## config.mk

```make
export PLATFORM = ihp-sg13g2
export DESIGN_NAME = seq_shift_add_mult
export DESIGN_NICKNAME = d
export VERILOG_FILES = /design/src/rtl/seq_mult_pkg.sv /design/src/rtl/seq_shift_add_mult_adder.sv /design/src/rtl/seq_shift_add_mult.sv
export SDC_FILE = /design/constraint.sdc
export NUM_CORES = 1
export LEC_CHECK = 0
export BUFFER_PORTS_ARGS = -buffer_cell sg13g2_buf_2
export CAP_MARGIN = 20
export CORE_MARGIN = 25
export CORE_UTILIZATION = 55
export DETAILED_ROUTE_END_ITERATION = 8
export PLACE_DENSITY = 0.79
export SLEW_MARGIN = 20
export SYNTH_ARGS = -nofsm -noshare
export SYNTH_HDL_FRONTEND = slang
export SYNTH_SLANG_ARGS = --single-unit
```

## constraint.sdc

```tcl
create_clock -name clk -period 3.2 [get_ports clk]
set_input_delay 0.16 -clock clk [delete_from_list [all_inputs] [get_ports clk]]
set_output_delay 0.16 -clock clk [all_outputs]
set_load 0.05 [all_outputs]
```

## src/rtl/seq_mult_pkg.sv

```systemverilog
// seq_mult_pkg: shared state encoding, default width and product-width helper
package seq_mult_pkg;
    typedef enum logic [1:0] {
        IDLE = 2'd0,
        BUSY = 2'd1,
        DONE = 2'd2
    } state_t;

    localparam int DEFAULT_WIDTH = 16;

    function automatic int prod_w(input int w);
        return 2 * w;
    endfunction
endpackage

```

## src/rtl/seq_shift_add_mult_adder.sv

```systemverilog
// seq_shift_add_mult_adder: full-adder cell and the N-bit ripple chain built from it
module full_adder (
    input  logic a,
    input  logic b,
    input  logic cin,
    output logic sum,
    output logic cout
);
    assign sum  = a ^ b ^ cin;
    assign cout = (a & b) | (cin & (a ^ b));
endmodule

module ripple_adder_n #(
    parameter int N = 16
) (
    input  logic [N-1:0] a,
    input  logic [N-1:0] b,
    input  logic         cin,
    output logic [N-1:0] sum,
    output logic         cout
);
    logic [N:0] w_c;

    assign w_c[0] = cin;
    assign cout   = w_c[N];

    for (genvar i = 0; i < N; i++) begin : g_fa
        full_adder u_fa (
            .a   (a[i]),
            .b   (b[i]),
            .cin (w_c[i]),
            .sum (sum[i]),
            .cout(w_c[i+1])
        );
    end
endmodule

```

## src/rtl/seq_shift_add_mult.sv

```systemverilog
// seq_shift_add_mult: sequential shift-and-add multiplier, one partial product per clock.
// Define SIGNED_MULT_EN to honour is_signed (two's-complement via magnitudes and final negate).
module seq_shift_add_mult
    import seq_mult_pkg::*;
#(
    parameter int WIDTH = DEFAULT_WIDTH
) (
    input  logic                       clk,
    input  logic                       rst,
    input  logic                       in_valid,
    output logic                       in_ready,
    input  logic [WIDTH-1:0]           mcand,
    input  logic [WIDTH-1:0]           mplier,
    input  logic                       is_signed,
    output logic                       out_valid,
    input  logic                       out_ready,
    output logic [prod_w(WIDTH)-1:0]   product,
    output logic                       busy
);
    localparam int CNT_W = $clog2(WIDTH);
    localparam int PW    = prod_w(WIDTH);

    state_t             r_state;
    logic               r_in_ready;
    logic               r_out_valid;
    logic               r_busy;
    logic [CNT_W-1:0]   r_cnt;
    logic [WIDTH-1:0]   r_mcand;
    logic [PW-1:0]      r_acc;

    logic [WIDTH-1:0]   w_sum;
    logic [WIDTH-1:0]   w_m_in;
    logic [WIDTH-1:0]   w_q_in;
    logic               w_cout;
    logic               w_last;
    logic [PW-1:0]      w_next;
    logic [PW-1:0]      w_fin;

    // Masking M with acc[0] turns the conditional add into an unconditional one.
    ripple_adder_n #(.N(WIDTH)) u_add (
        .a   (r_acc[PW-1:WIDTH]),
        .b   (r_mcand & {WIDTH{r_acc[0]}}),
        .cin (1'b0),
        .sum (w_sum),
        .cout(w_cout)
    );

    assign w_next = {w_cout, w_sum, r_acc[WIDTH-1:1]};
    assign w_last = r_cnt == CNT_W'(WIDTH - 1);

`ifdef SIGNED_MULT_EN
    logic r_neg;

    assign w_m_in = (is_signed && mcand[WIDTH-1])  ? ~mcand + WIDTH'(1)  : mcand;
    assign w_q_in = (is_signed && mplier[WIDTH-1]) ? ~mplier + WIDTH'(1) : mplier;
    assign w_fin  = r_neg ? ~w_next + PW'(1) : w_next;

    always_ff @(posedge clk) begin
        if (rst)
            r_neg <= 1'b0;
        else if (r_state == IDLE && in_valid)
            r_neg <= is_signed && (mcand[WIDTH-1] ^ mplier[WIDTH-1]);
    end
`else
    logic w_unused;

    assign w_unused = is_signed;
    assign w_m_in   = mcand;
    assign w_q_in   = mplier;
    assign w_fin    = w_next;
`endif

    always_ff @(posedge clk) begin
        if (rst) begin
            r_state     <= IDLE;
            r_in_ready  <= 1'b1;
            r_out_valid <= 1'b0;
            r_busy      <= 1'b0;
            r_cnt       <= '0;
            r_mcand     <= '0;
            r_acc       <= '0;
        end else begin
            case (r_state)
                IDLE: if (in_valid) begin
                    r_mcand    <= w_m_in;
                    r_acc      <= {{WIDTH{1'b0}}, w_q_in};
                    r_cnt      <= '0;
                    r_state    <= BUSY;
                    r_in_ready <= 1'b0;
                    r_busy     <= 1'b1;
                end
                BUSY: begin
                    r_acc <= w_last ? w_fin : w_next;
                    r_cnt <= r_cnt + CNT_W'(1);
                    if (w_last) begin
                        r_state     <= DONE;
                        r_busy      <= 1'b0;
                        r_out_valid <= 1'b1;
                    end
                end
                DONE: if (out_ready) begin
                    r_state     <= IDLE;
                    r_out_valid <= 1'b0;
                    r_in_ready  <= 1'b1;
                end
                default: r_state <= IDLE;
            endcase
        end
    end

    assign in_ready  = r_in_ready;
    assign out_valid = r_out_valid;
    assign busy      = r_busy;
    assign product   = r_acc;
endmodule

```

==> impl_metrics.ini, run 1 <==
[status]
status = finished with violations
violations = fanout limit

[final_layout]
final_common_cell = nand2_1
area_growth_pct = 19.6
final_cell_mix = 93 x nand2_1, 71 x a21oi_1, 70 x buf_2
fillCellCount = 636
design_area_um2 = 8430
n_antenna_cell = 0
multi_input_area_um2 = 3540
fin_nets = 691
drive_gt1_frac = 0.144
seq_area_um2 = 2790

[critical_path]
critical_path.max_fanout = 7
startpoint_type = flip-flop
r2r_slack_ns = 1.05
cpMaxStageDelayCell = nor4_2
path_cells = buf_1 -> nand2_1 -> xnor2_1 -> nand4_1 -> a22oi_1 -> o21ai_1 -> nor4_2 -> mux2_2 -> xnor2_1 -> o21ai_1
required_ns = 3.40
max_stage_delay_ns = 0.31
crit_type = flip-flop to flip-flop
arrival_ns = 2.35
crit_path_end_kind = flip-flop

[clocking]
cts_buffer_depth = 2
htree_levels = 4
cts.clk_slew.worst_paths_ns = 0.03
cts_made_buffers = 17
worstSkewPairLatency_ns = 0.33
cts_tree = done
cts_setup_buffers = 0
hold_buffers = 15
cts_root_buf = buf_4
cts_resized = 0
clkSinkCount = 57

[pwr]
p_sw_w = 0.000348
clockPowerShare = 0.335
sw_frac_of_total = 0.194
power_frac_comb = 0.096
powerDensity_nw_per_um2 = 212
power.leakage_nw = 287
seq_power_share = 0.569
worst_ir_drop_vdd_mv = 2.22
p_int_w = 0.00144

[min_path]
hold_path_class = primary input to flip-flop

[floorplan]
num_io_pins = 72
nWellTaps = 0
start_util = 0.570
rows = 29
fp.dieH_um = 163
chipWidth_um = 163
core_area_um2 = 12400
die_area_um2 = 26600

[detailed_routing]
route.detailed.drc = 0
wl_metal2_um = 7430
wl_per_cell_um = 21.6
ant_nets = 0
wl_metal3_um = 6030
routed_wl_um = 14200
vias = 3805
viasPerCell = 5.77
first_pass_iters = 4
route.metal4.wl_um = 759
dr.first_iter.drc_count = 234

[grt]
grt_max_degree = 17
grt_remaining_overflow = 0
antenna_found_initial = 0
grt_pass1_wl_um = 22800
first_global_vias = 3684
grt_use_total = 0.0755

[timing]
rsz0062_at_grt = false
setup_slack_ns = 1.05
finalClockSkew_ns = 0.00398
max_freq_mhz = 466
drv_fanout = 1
finalHoldViolations = 0
worst_pin_slew_ns = 0.410
setup_viol = 0
period_needed_ns = 2.15
fin_crit_sh = 0.670
finalSetupTns_ns = 0
report.final.slew_viol_count = 0
relSlewSlack = 0.836

[placed_design]
dp_hpwl_um = 11100
place.gp.congestion = 0.509
pre_cts_slack_ns = 1.12
io_buffers = 70
dpl_cell_area_um2 = 7760

[synth]
synthesis.area_um2 = 7050
ys_ff_latch = 57
netlist_instances = 517
ys_seq_area_frac = 0.396
syn_area_per_cell_um2 = 13.6
yosys_warnings = 1
synth_cell_type_count = 36

[flow_run]
maxCapViolations = 0
-- flip-flops by register name (all words and copies together) (netlist names) --
signal / flops
product: 32
r_mcand: 16
r_cnt: 4
r_state: 2
busy: 1
in_ready: 1
out_valid: 1
-- cells in the mapped netlist --
cell / number / share of area
a22oi_1: 17 / 0.026
buf_8: 5 / 0.017
a21o_1: 6 / 0.011
nand2_1: 93 / 0.096
nand2b_1: 4 / 0.0051
nand3_1: 16 / 0.021
a221oi_1: 7 / 0.014
buf_1: 53 / 0.055
buf_2: 3 / 0.0039
and2_1: 4 / 0.0051
nor3_1: 12 / 0.015
inv_2: 1 / 0.0010
nor2_1: 54 / 0.056
nor3_2: 2 / 0.0046
buf_4: 1 / 0.0021
buf_16: 2 / 0.013
nor2b_1: 4 / 0.0051
and3_1: 2 / 0.0036
or4_1: 3 / 0.0062
nor4_2: 1 / 0.0031
o21ai_1: 37 / 0.048
or2_1: 6 / 0.0077
mux2_1: 2 / 0.0051
nand3b_1: 4 / 0.0072
xor2_1: 7 / 0.014
mux2_2: 2 / 0.0057
nand4_1: 5 / 0.0077
dfrbpq_1: 57 / 0.40
tiehi: 1 / 0.0010
a21oi_1: 71 / 0.091
inv_1: 13 / 0.010
nor4_1: 1 / 0.0015
nand2_2: 2 / 0.0031
and4_1: 1 / 0.0021
or3_1: 1 / 0.0018
xnor2_1: 17 / 0.035
-- per-stage QoR --
stage          hold WS, ns  power, W  utilization  cells
2_1_floorplan        0.266   0.00114            -    573
3_3_place_gp         0.288   0.00118        0.627    620
3_5_place_dp         0.293   0.00119        0.627    620
4_1_cts             0.0111   0.00180        0.682    659
5_1_grt             0.0102   0.00186        0.682    659
6_report            0.0262   0.00179        0.682    659
-- power groups by stage --
stage	Clock, W	Combinational (W)	Sequential, W
2_1_floorplan	0	0.0000970	0.00104
3_3_place_gp	0	0.000157	0.00103
3_5_place_dp	0	0.000160	0.00103
4_1_cts	0.000614	0.000172	0.00102
5_1_grt	0.000648	0.000192	0.00102
6_report	0.000600	0.000172	0.00102
-- logic make-up after synthesis --
logic type,share of synthesized area
other,0.00103
buffers and inverters,0.101
and+or+nand+nor,0.251
xor gates and xnor gates,0.0494
DFF,0.396
muxes,0.0108
AOI/OAI and AO/OA,0.190
-- routing by layer --
layer,GRT usage,vias up,share of wire
Metal2,0.197,1671,0.52
Metal5,0,-,0.0013
Metal4,0.000515,4,0.053
Metal3,0.114,134,0.42
Metal1,-,1996,-
-- final cells by class --
type,instances,share of cell area
repair buffers,126,0.140
inverters,14,0.00925
tie cells,57,0.0491
flip-flops and latches,57,0.331
multi-input cells,381,0.420
clock inverters,7,0.00452
clock buffers,17,0.0465
-- critical path, delay by kind of cell (launching register included) --
family / cells / cell delay (ns)
AO/OA/AOI/OAI: 3 / 0.56
XOR/XNOR: 2 / 0.23
buffers and inverters: 1 / 0.18
flip-flops: 1 / 0.25
multiplexers: 1 / 0.25
AND/OR/NAND/NOR: 3 / 0.54
-- final timing paths --
kind                                              start                        to  cells after the start
worst max-delay path            product[0]$_SDFFE_PP0P_  product[29]$_SDFFE_PP0P_                     10
worst min register to register  r_mcand[6]$_SDFFE_PP0P_   r_mcand[6]$_SDFFE_PP0P_                      2
worst min-delay path                           mcand[0]   r_mcand[0]$_SDFFE_PP0P_                      3
worst max register to register  product[0]$_SDFFE_PP0P_  product[29]$_SDFFE_PP0P_                     10
Power figures use the tool's default switching activity.
==> run 2: changes to the inputs <==
==> constraint.sdc (replaced) <==
create_clock -name clk -period 2.2 [get_ports clk]
set_input_delay 0.11 -clock clk [delete_from_list [all_inputs] [get_ports clk]]
set_output_delay 0.11 -clock clk [all_outputs]
set_load 0.05 [all_outputs]
==> run 2 against run 1 <==
Net effect: combinational power grew 48%; the run still ends with fanout limit unresolved; sequential cell count stayed put; critical endpoint unchanged; highest routed layer is now Metal4; power grew 46%; critical path depth increased by 1; register-to-register slack got worse by 0.85 ns; worst setup slack got worse by 0.85 ns; non-clock buffer count grew 4.
==> impl_metrics.ini, run 2 (same netlist as run 1, synthesis figures left out) <==
[floorplan]
num_io_pins = 72
chipWidth_um = 163
fp.dieH_um = 163
nWellTaps = 0
start_util = 0.570
core_area_um2 = 12400
rows = 29
die_area_um2 = 26600

[critical_path]
crit_path_end_kind = flip-flop
arrival_ns = 2.20
startpoint_type = flip-flop
r2r-end = product[29]$_SDFFE_PP0P_
r2r_cells = 11
r2r-start = product[0]$_SDFFE_PP0P_
r2r_slack_ns = 0.20
crit_type = flip-flop to flip-flop
required_ns = 2.40
critical_path.max_fanout = 8

[status]
violations = fanout limit
status = finished with violations

[final_layout]
fin_nets = 695
drive_gt1_frac = 0.148
final_common_cell = nand2_1
fin_util = 0.686
design_area_um2 = 8480
fillCellCount = 630
area_growth_pct = 20.3
n_antenna_cell = 0
final_cell_mix = 93 x nand2_1, 73 x buf_2, 71 x a21oi_1
largest_register_ffs = 32

[detailed_routing]
route.detailed.drc = 0
routed_wl_um = 14400
wl_per_cell_um = 21.8
viasPerCell = 5.75
first_pass_iters = 4
dr.first_iter.drc_count = 215
vias = 3810
ant_nets = 0

[timing]
drv_fanout = 1
relSlewSlack = 0.838
worst_pin_slew_ns = 0.406
setup_viol = 0
max_freq_mhz = 500
finalSetupTns_ns = 0
finalHoldViolations = 0
fin_crit_sh = 0.909
report.final.slew_viol_count = 0
period_needed_ns = 2.00
holdWs_ns = 0.0378
rsz0062_at_grt = false
finalClockSkew_ns = 0.00511

[clocking]
cts_buffer_depth = 2
cts_root_buf = buf_4
cts_made_buffers = 17
cts_resized = 0
clkSinkCount = 57
worstSkewPairLatency_ns = 0.33
cts_tree = done
cts.clk_slew.worst_paths_ns = 0.03
htree_levels = 4

[grt]
antenna_found_initial = 0
grt_max_degree = 17
first_global_vias = 3741
grt_pass1_wl_um = 23100
grt_use_total = 0.0752
grt_remaining_overflow = 0

[min_path]
worstHoldStart = mplier[3]
holdPathStages = 5
hold_path_class = primary input to flip-flop
whs_endpoint = product[3]$_SDFFE_PP0P_

[placed_design]
place.gp.congestion = 0.509
dpl_cell_area_um2 = 7770
dp_hpwl_um = 11200
io_buffers = 70

[pwr]
worst_ir_drop_vdd_mv = 7.23
powerDensity_nw_per_um2 = 308
power.leakage_nw = 288

[flow_run]
maxCapViolations = 0
[run 2: changes by cell type in the layout (fill, tap and decap cells not counted), sizes merged]
cell / delta
buf: +2
dlygate4sd3: +2
[run 2: how the worst max path moves through the flow]
stage	depth (start not counted)	startpoint	end
after floorplan	11	product[0]$_SDFFE_PP0P_	product[29]$_SDFFE_PP0P_
after global placement	10	product[0]$_SDFFE_PP0P_	product[29]$_SDFFE_PP0P_
after detailed placement	10	product[0]$_SDFFE_PP0P_	product[29]$_SDFFE_PP0P_
after CTS	10	product[0]$_SDFFE_PP0P_	product[29]$_SDFFE_PP0P_
after global routing	11	product[0]$_SDFFE_PP0P_	product[29]$_SDFFE_PP0P_
final	11	product[0]$_SDFFE_PP0P_	product[29]$_SDFFE_PP0P_
[run 2: timing repair]
action,in CTS,in global routing
endpoints found under the setup margin,0,3
setup buffers,0,1
endpoints found under the hold margin,17,0
hold buffers,17,0
[run 2: worst max-delay path: stages, from the launching register on]
cell and delay [ns]:
dfrbpq_1 0.25, buf_2 0.14, nand2_1 0.08, xnor2_1 0.17
nand3_1 0.12, a22oi_1 0.22, o21ai_1 0.23, nor4_2 0.15
buf_2 0.14, mux2_2 0.19, xnor2_1 0.09, o21ai_1 0.09
[run 2: final cells by class]
| class | count | area, um^2 | share of cell area |
|---|---|---|---|
| multi-input cells | 381 | 3540 | 0.417 |
| inverters | 14 | 78.0 | 0.00920 |
| repair buffers | 130 | 1230 | 0.145 |
| clock buffers | 17 | 392 | 0.0462 |
| clock inverters | 7 | 38.1 | 0.00449 |
| flip-flops and latches | 57 | 2790 | 0.329 |
| tie cells | 57 | 414 | 0.0488 |
[run 2: where the power goes]
group	switching, W	internal, W
logic	0.000163	0.0000919
registers	0.0000293	0.00145
clock network	0.000316	0.000556
total	0.000508	0.00210
[run 2: per-stage QoR]
stage               worst slack, ns  std cells  power, W
detailed placement            0.173        621   0.00173
global route                 0.0137        663   0.00271
finish                        0.201        663   0.00261
global placement              0.213        621   0.00172
CTS                           0.130        662   0.00263
floorplan                     0.368        573   0.00166
[run 2: routing by layer]
layer | wire, um | up-vias | track usage | part of all wire
Metal5 | 0 | - | 0 | 0
Metal2 | 7600 | 1695 | 0.193 | 0.53
Metal4 | 648 | 0 | 0.00154 | 0.045
Metal3 | 6170 | 118 | 0.115 | 0.43
Metal1 | - | 1997 | - | -
==> run 3: changes to the inputs <==
--- a/config.mk
+++ b/config.mk
@@ -10,8 +10,9 @@
 export CORE_MARGIN = 25
 export CORE_UTILIZATION = 55
 export DETAILED_ROUTE_END_ITERATION = 8
+export MAX_ROUTING_LAYER = Metal4
 export PLACE_DENSITY = 0.79
-export SLEW_MARGIN = 20
+export SLEW_MARGIN = 10
 export SYNTH_ARGS = -nofsm -noshare
 export SYNTH_HDL_FRONTEND = slang
 export SYNTH_SLANG_ARGS = --single-unit
==> run 3 against run 2 <==
Net effect: the flow still finishes with violations (fanout limit); worst setup slack worse by 0.0078 ns; clock-buffer cell count unchanged; combinational power about the same; sequential power hardly changed; critical endpoint unchanged.
==> impl_metrics.ini, run 3 (same netlist as run 1, synthesis figures left out) <==
[status]
status = finished with violations
violations = fanout limit

[min_path]
holdPathStages = 5
whs_endpoint = product[1]$_SDFFE_PP0P_
worstHoldStart = mplier[1]
hold_path_class = primary input to flip-flop

[critical_path]
r2r-end = product[29]$_SDFFE_PP0P_
startpoint_type = flip-flop
crit_path_end_kind = flip-flop
required_ns = 2.40
critical_path.max_fanout = 8
r2r_cells = 11
arrival_ns = 2.21
crit_type = flip-flop to flip-flop
r2r_slack_ns = 0.19
r2r-start = product[0]$_SDFFE_PP0P_

[pwr]
powerDensity_nw_per_um2 = 308
worst_ir_drop_vdd_mv = 7.23
power.leakage_nw = 288

[final_layout]
fillCellCount = 630
area_growth_pct = 20.3
fin_nets = 695
fin_util = 0.686
final_cell_mix = 93 x nand2_1, 73 x buf_2, 71 x a21oi_1
n_antenna_cell = 0
drive_gt1_frac = 0.148
final_common_cell = nand2_1
largest_register_ffs = 32

[grt]
grt_remaining_overflow = 0
grt_use_total = 0.104
first_global_vias = 3761
grt_pass1_wl_um = 23100
grt_max_degree = 17
antenna_found_initial = 0

[detailed_routing]
vias = 3796
ant_nets = 0
first_pass_iters = 4
route.detailed.drc = 0
wl_per_cell_um = 21.8
viasPerCell = 5.73
routed_wl_um = 14500
dr.first_iter.drc_count = 220

[clocking]
clkSinkCount = 57
cts_tree = done
htree_levels = 4
worstSkewPairLatency_ns = 0.33
cts_made_buffers = 17
cts.clk_slew.worst_paths_ns = 0.03
cts_root_buf = buf_4
cts_buffer_depth = 2

[timing]
finalClockSkew_ns = 0.00771
period_needed_ns = 2.01
rsz0062_at_grt = false
max_freq_mhz = 498
report.final.slew_viol_count = 0
finalSetupTns_ns = 0
finalHoldViolations = 0
setup_viol = 0
drv_fanout = 1
fin_crit_sh = 0.912
worst_pin_slew_ns = 0.411
relSlewSlack = 0.836

[placed_design]
place.gp.congestion = 0.629
io_buffers = 70
dp_hpwl_um = 11200

[floorplan]
die_area_um2 = 26600
core_area_um2 = 12400
fp.dieH_um = 163
nWellTaps = 0
start_util = 0.570
num_io_pins = 72
rows = 29
chipWidth_um = 163

[flow_run]
maxCapViolations = 0
-- run 3: cell counts in the layout (fill, tap and decap cells not counted) --
No cell type changed its count.
-- run 3: where the power goes --
group	switching, W	internal, W
clock	0.000321	0.000556
combinational	0.000162	0.0000919
sequential	0.0000293	0.00145
total	0.000512	0.00210
-- run 3: layer usage --
metal	routed length, um	track usage	up-vias	share of wire
Metal3	6180	0.116	94	0.43
Metal5	0	-	-	0
Metal4	430	0.00137	0	0.030
Metal2	7840	0.192	1707	0.54
Metal1	-	-	1995	-
-- run 3: worst max-delay path: stages (launching register included) --
cell and delay [ns]:
dfrbpq_1 0.25, buf_2 0.14, nand2_1 0.08, xnor2_1 0.17
nand3_1 0.12, a22oi_1 0.22, o21ai_1 0.23, nor4_2 0.15
buf_2 0.14, mux2_2 0.19, xnor2_1 0.09, o21ai_1 0.09
-- run 3: how the worst max path moves through the flow --
stage                               end                     from
4_1_cts        product[29]$_SDFFE_PP0P_  product[0]$_SDFFE_PP0P_
3_5_place_dp   product[29]$_SDFFE_PP0P_  product[0]$_SDFFE_PP0P_
6_report       product[29]$_SDFFE_PP0P_  product[0]$_SDFFE_PP0P_
3_3_place_gp   product[29]$_SDFFE_PP0P_  product[0]$_SDFFE_PP0P_
5_1_grt        product[29]$_SDFFE_PP0P_  product[0]$_SDFFE_PP0P_
2_1_floorplan  product[29]$_SDFFE_PP0P_  product[0]$_SDFFE_PP0P_
-- run 3: timing repair --
item	in CTS	in global routing
hold buffers	17	0
endpoints found under the setup margin	0	3
setup buffers	0	1
endpoints found under the hold margin	17	0
resized for setup	0	0
-- run 3: final cells by class --
type	count	area, um^2	share of cell area
Multi-Input combinational cell	381	3540	0.417
Tie cell	57	414	0.0488
Inverter	14	78.0	0.00920
Sequential cell	57	2790	0.329
Timing Repair Buffer	130	1230	0.145
Clock inverter	7	38.1	0.00449
Clock buffer	17	392	0.0462
-- run 3: metrics by stage --
stage	std cells	cell area [um^2]	worst slack, ns	power [W]	hold WS (ns)
final	663	8480	0.193	0.00261	0.0369
after global routing	663	8480	0.0298	0.00271	0.0227
after CTS	662	8480	0.130	0.00263	0.0183
after detailed placement	621	7770	0.173	0.00173	0.287
after global placement	621	7770	0.213	0.00172	0.282
after floorplan	573	7460	0.368	0.00166	0.216
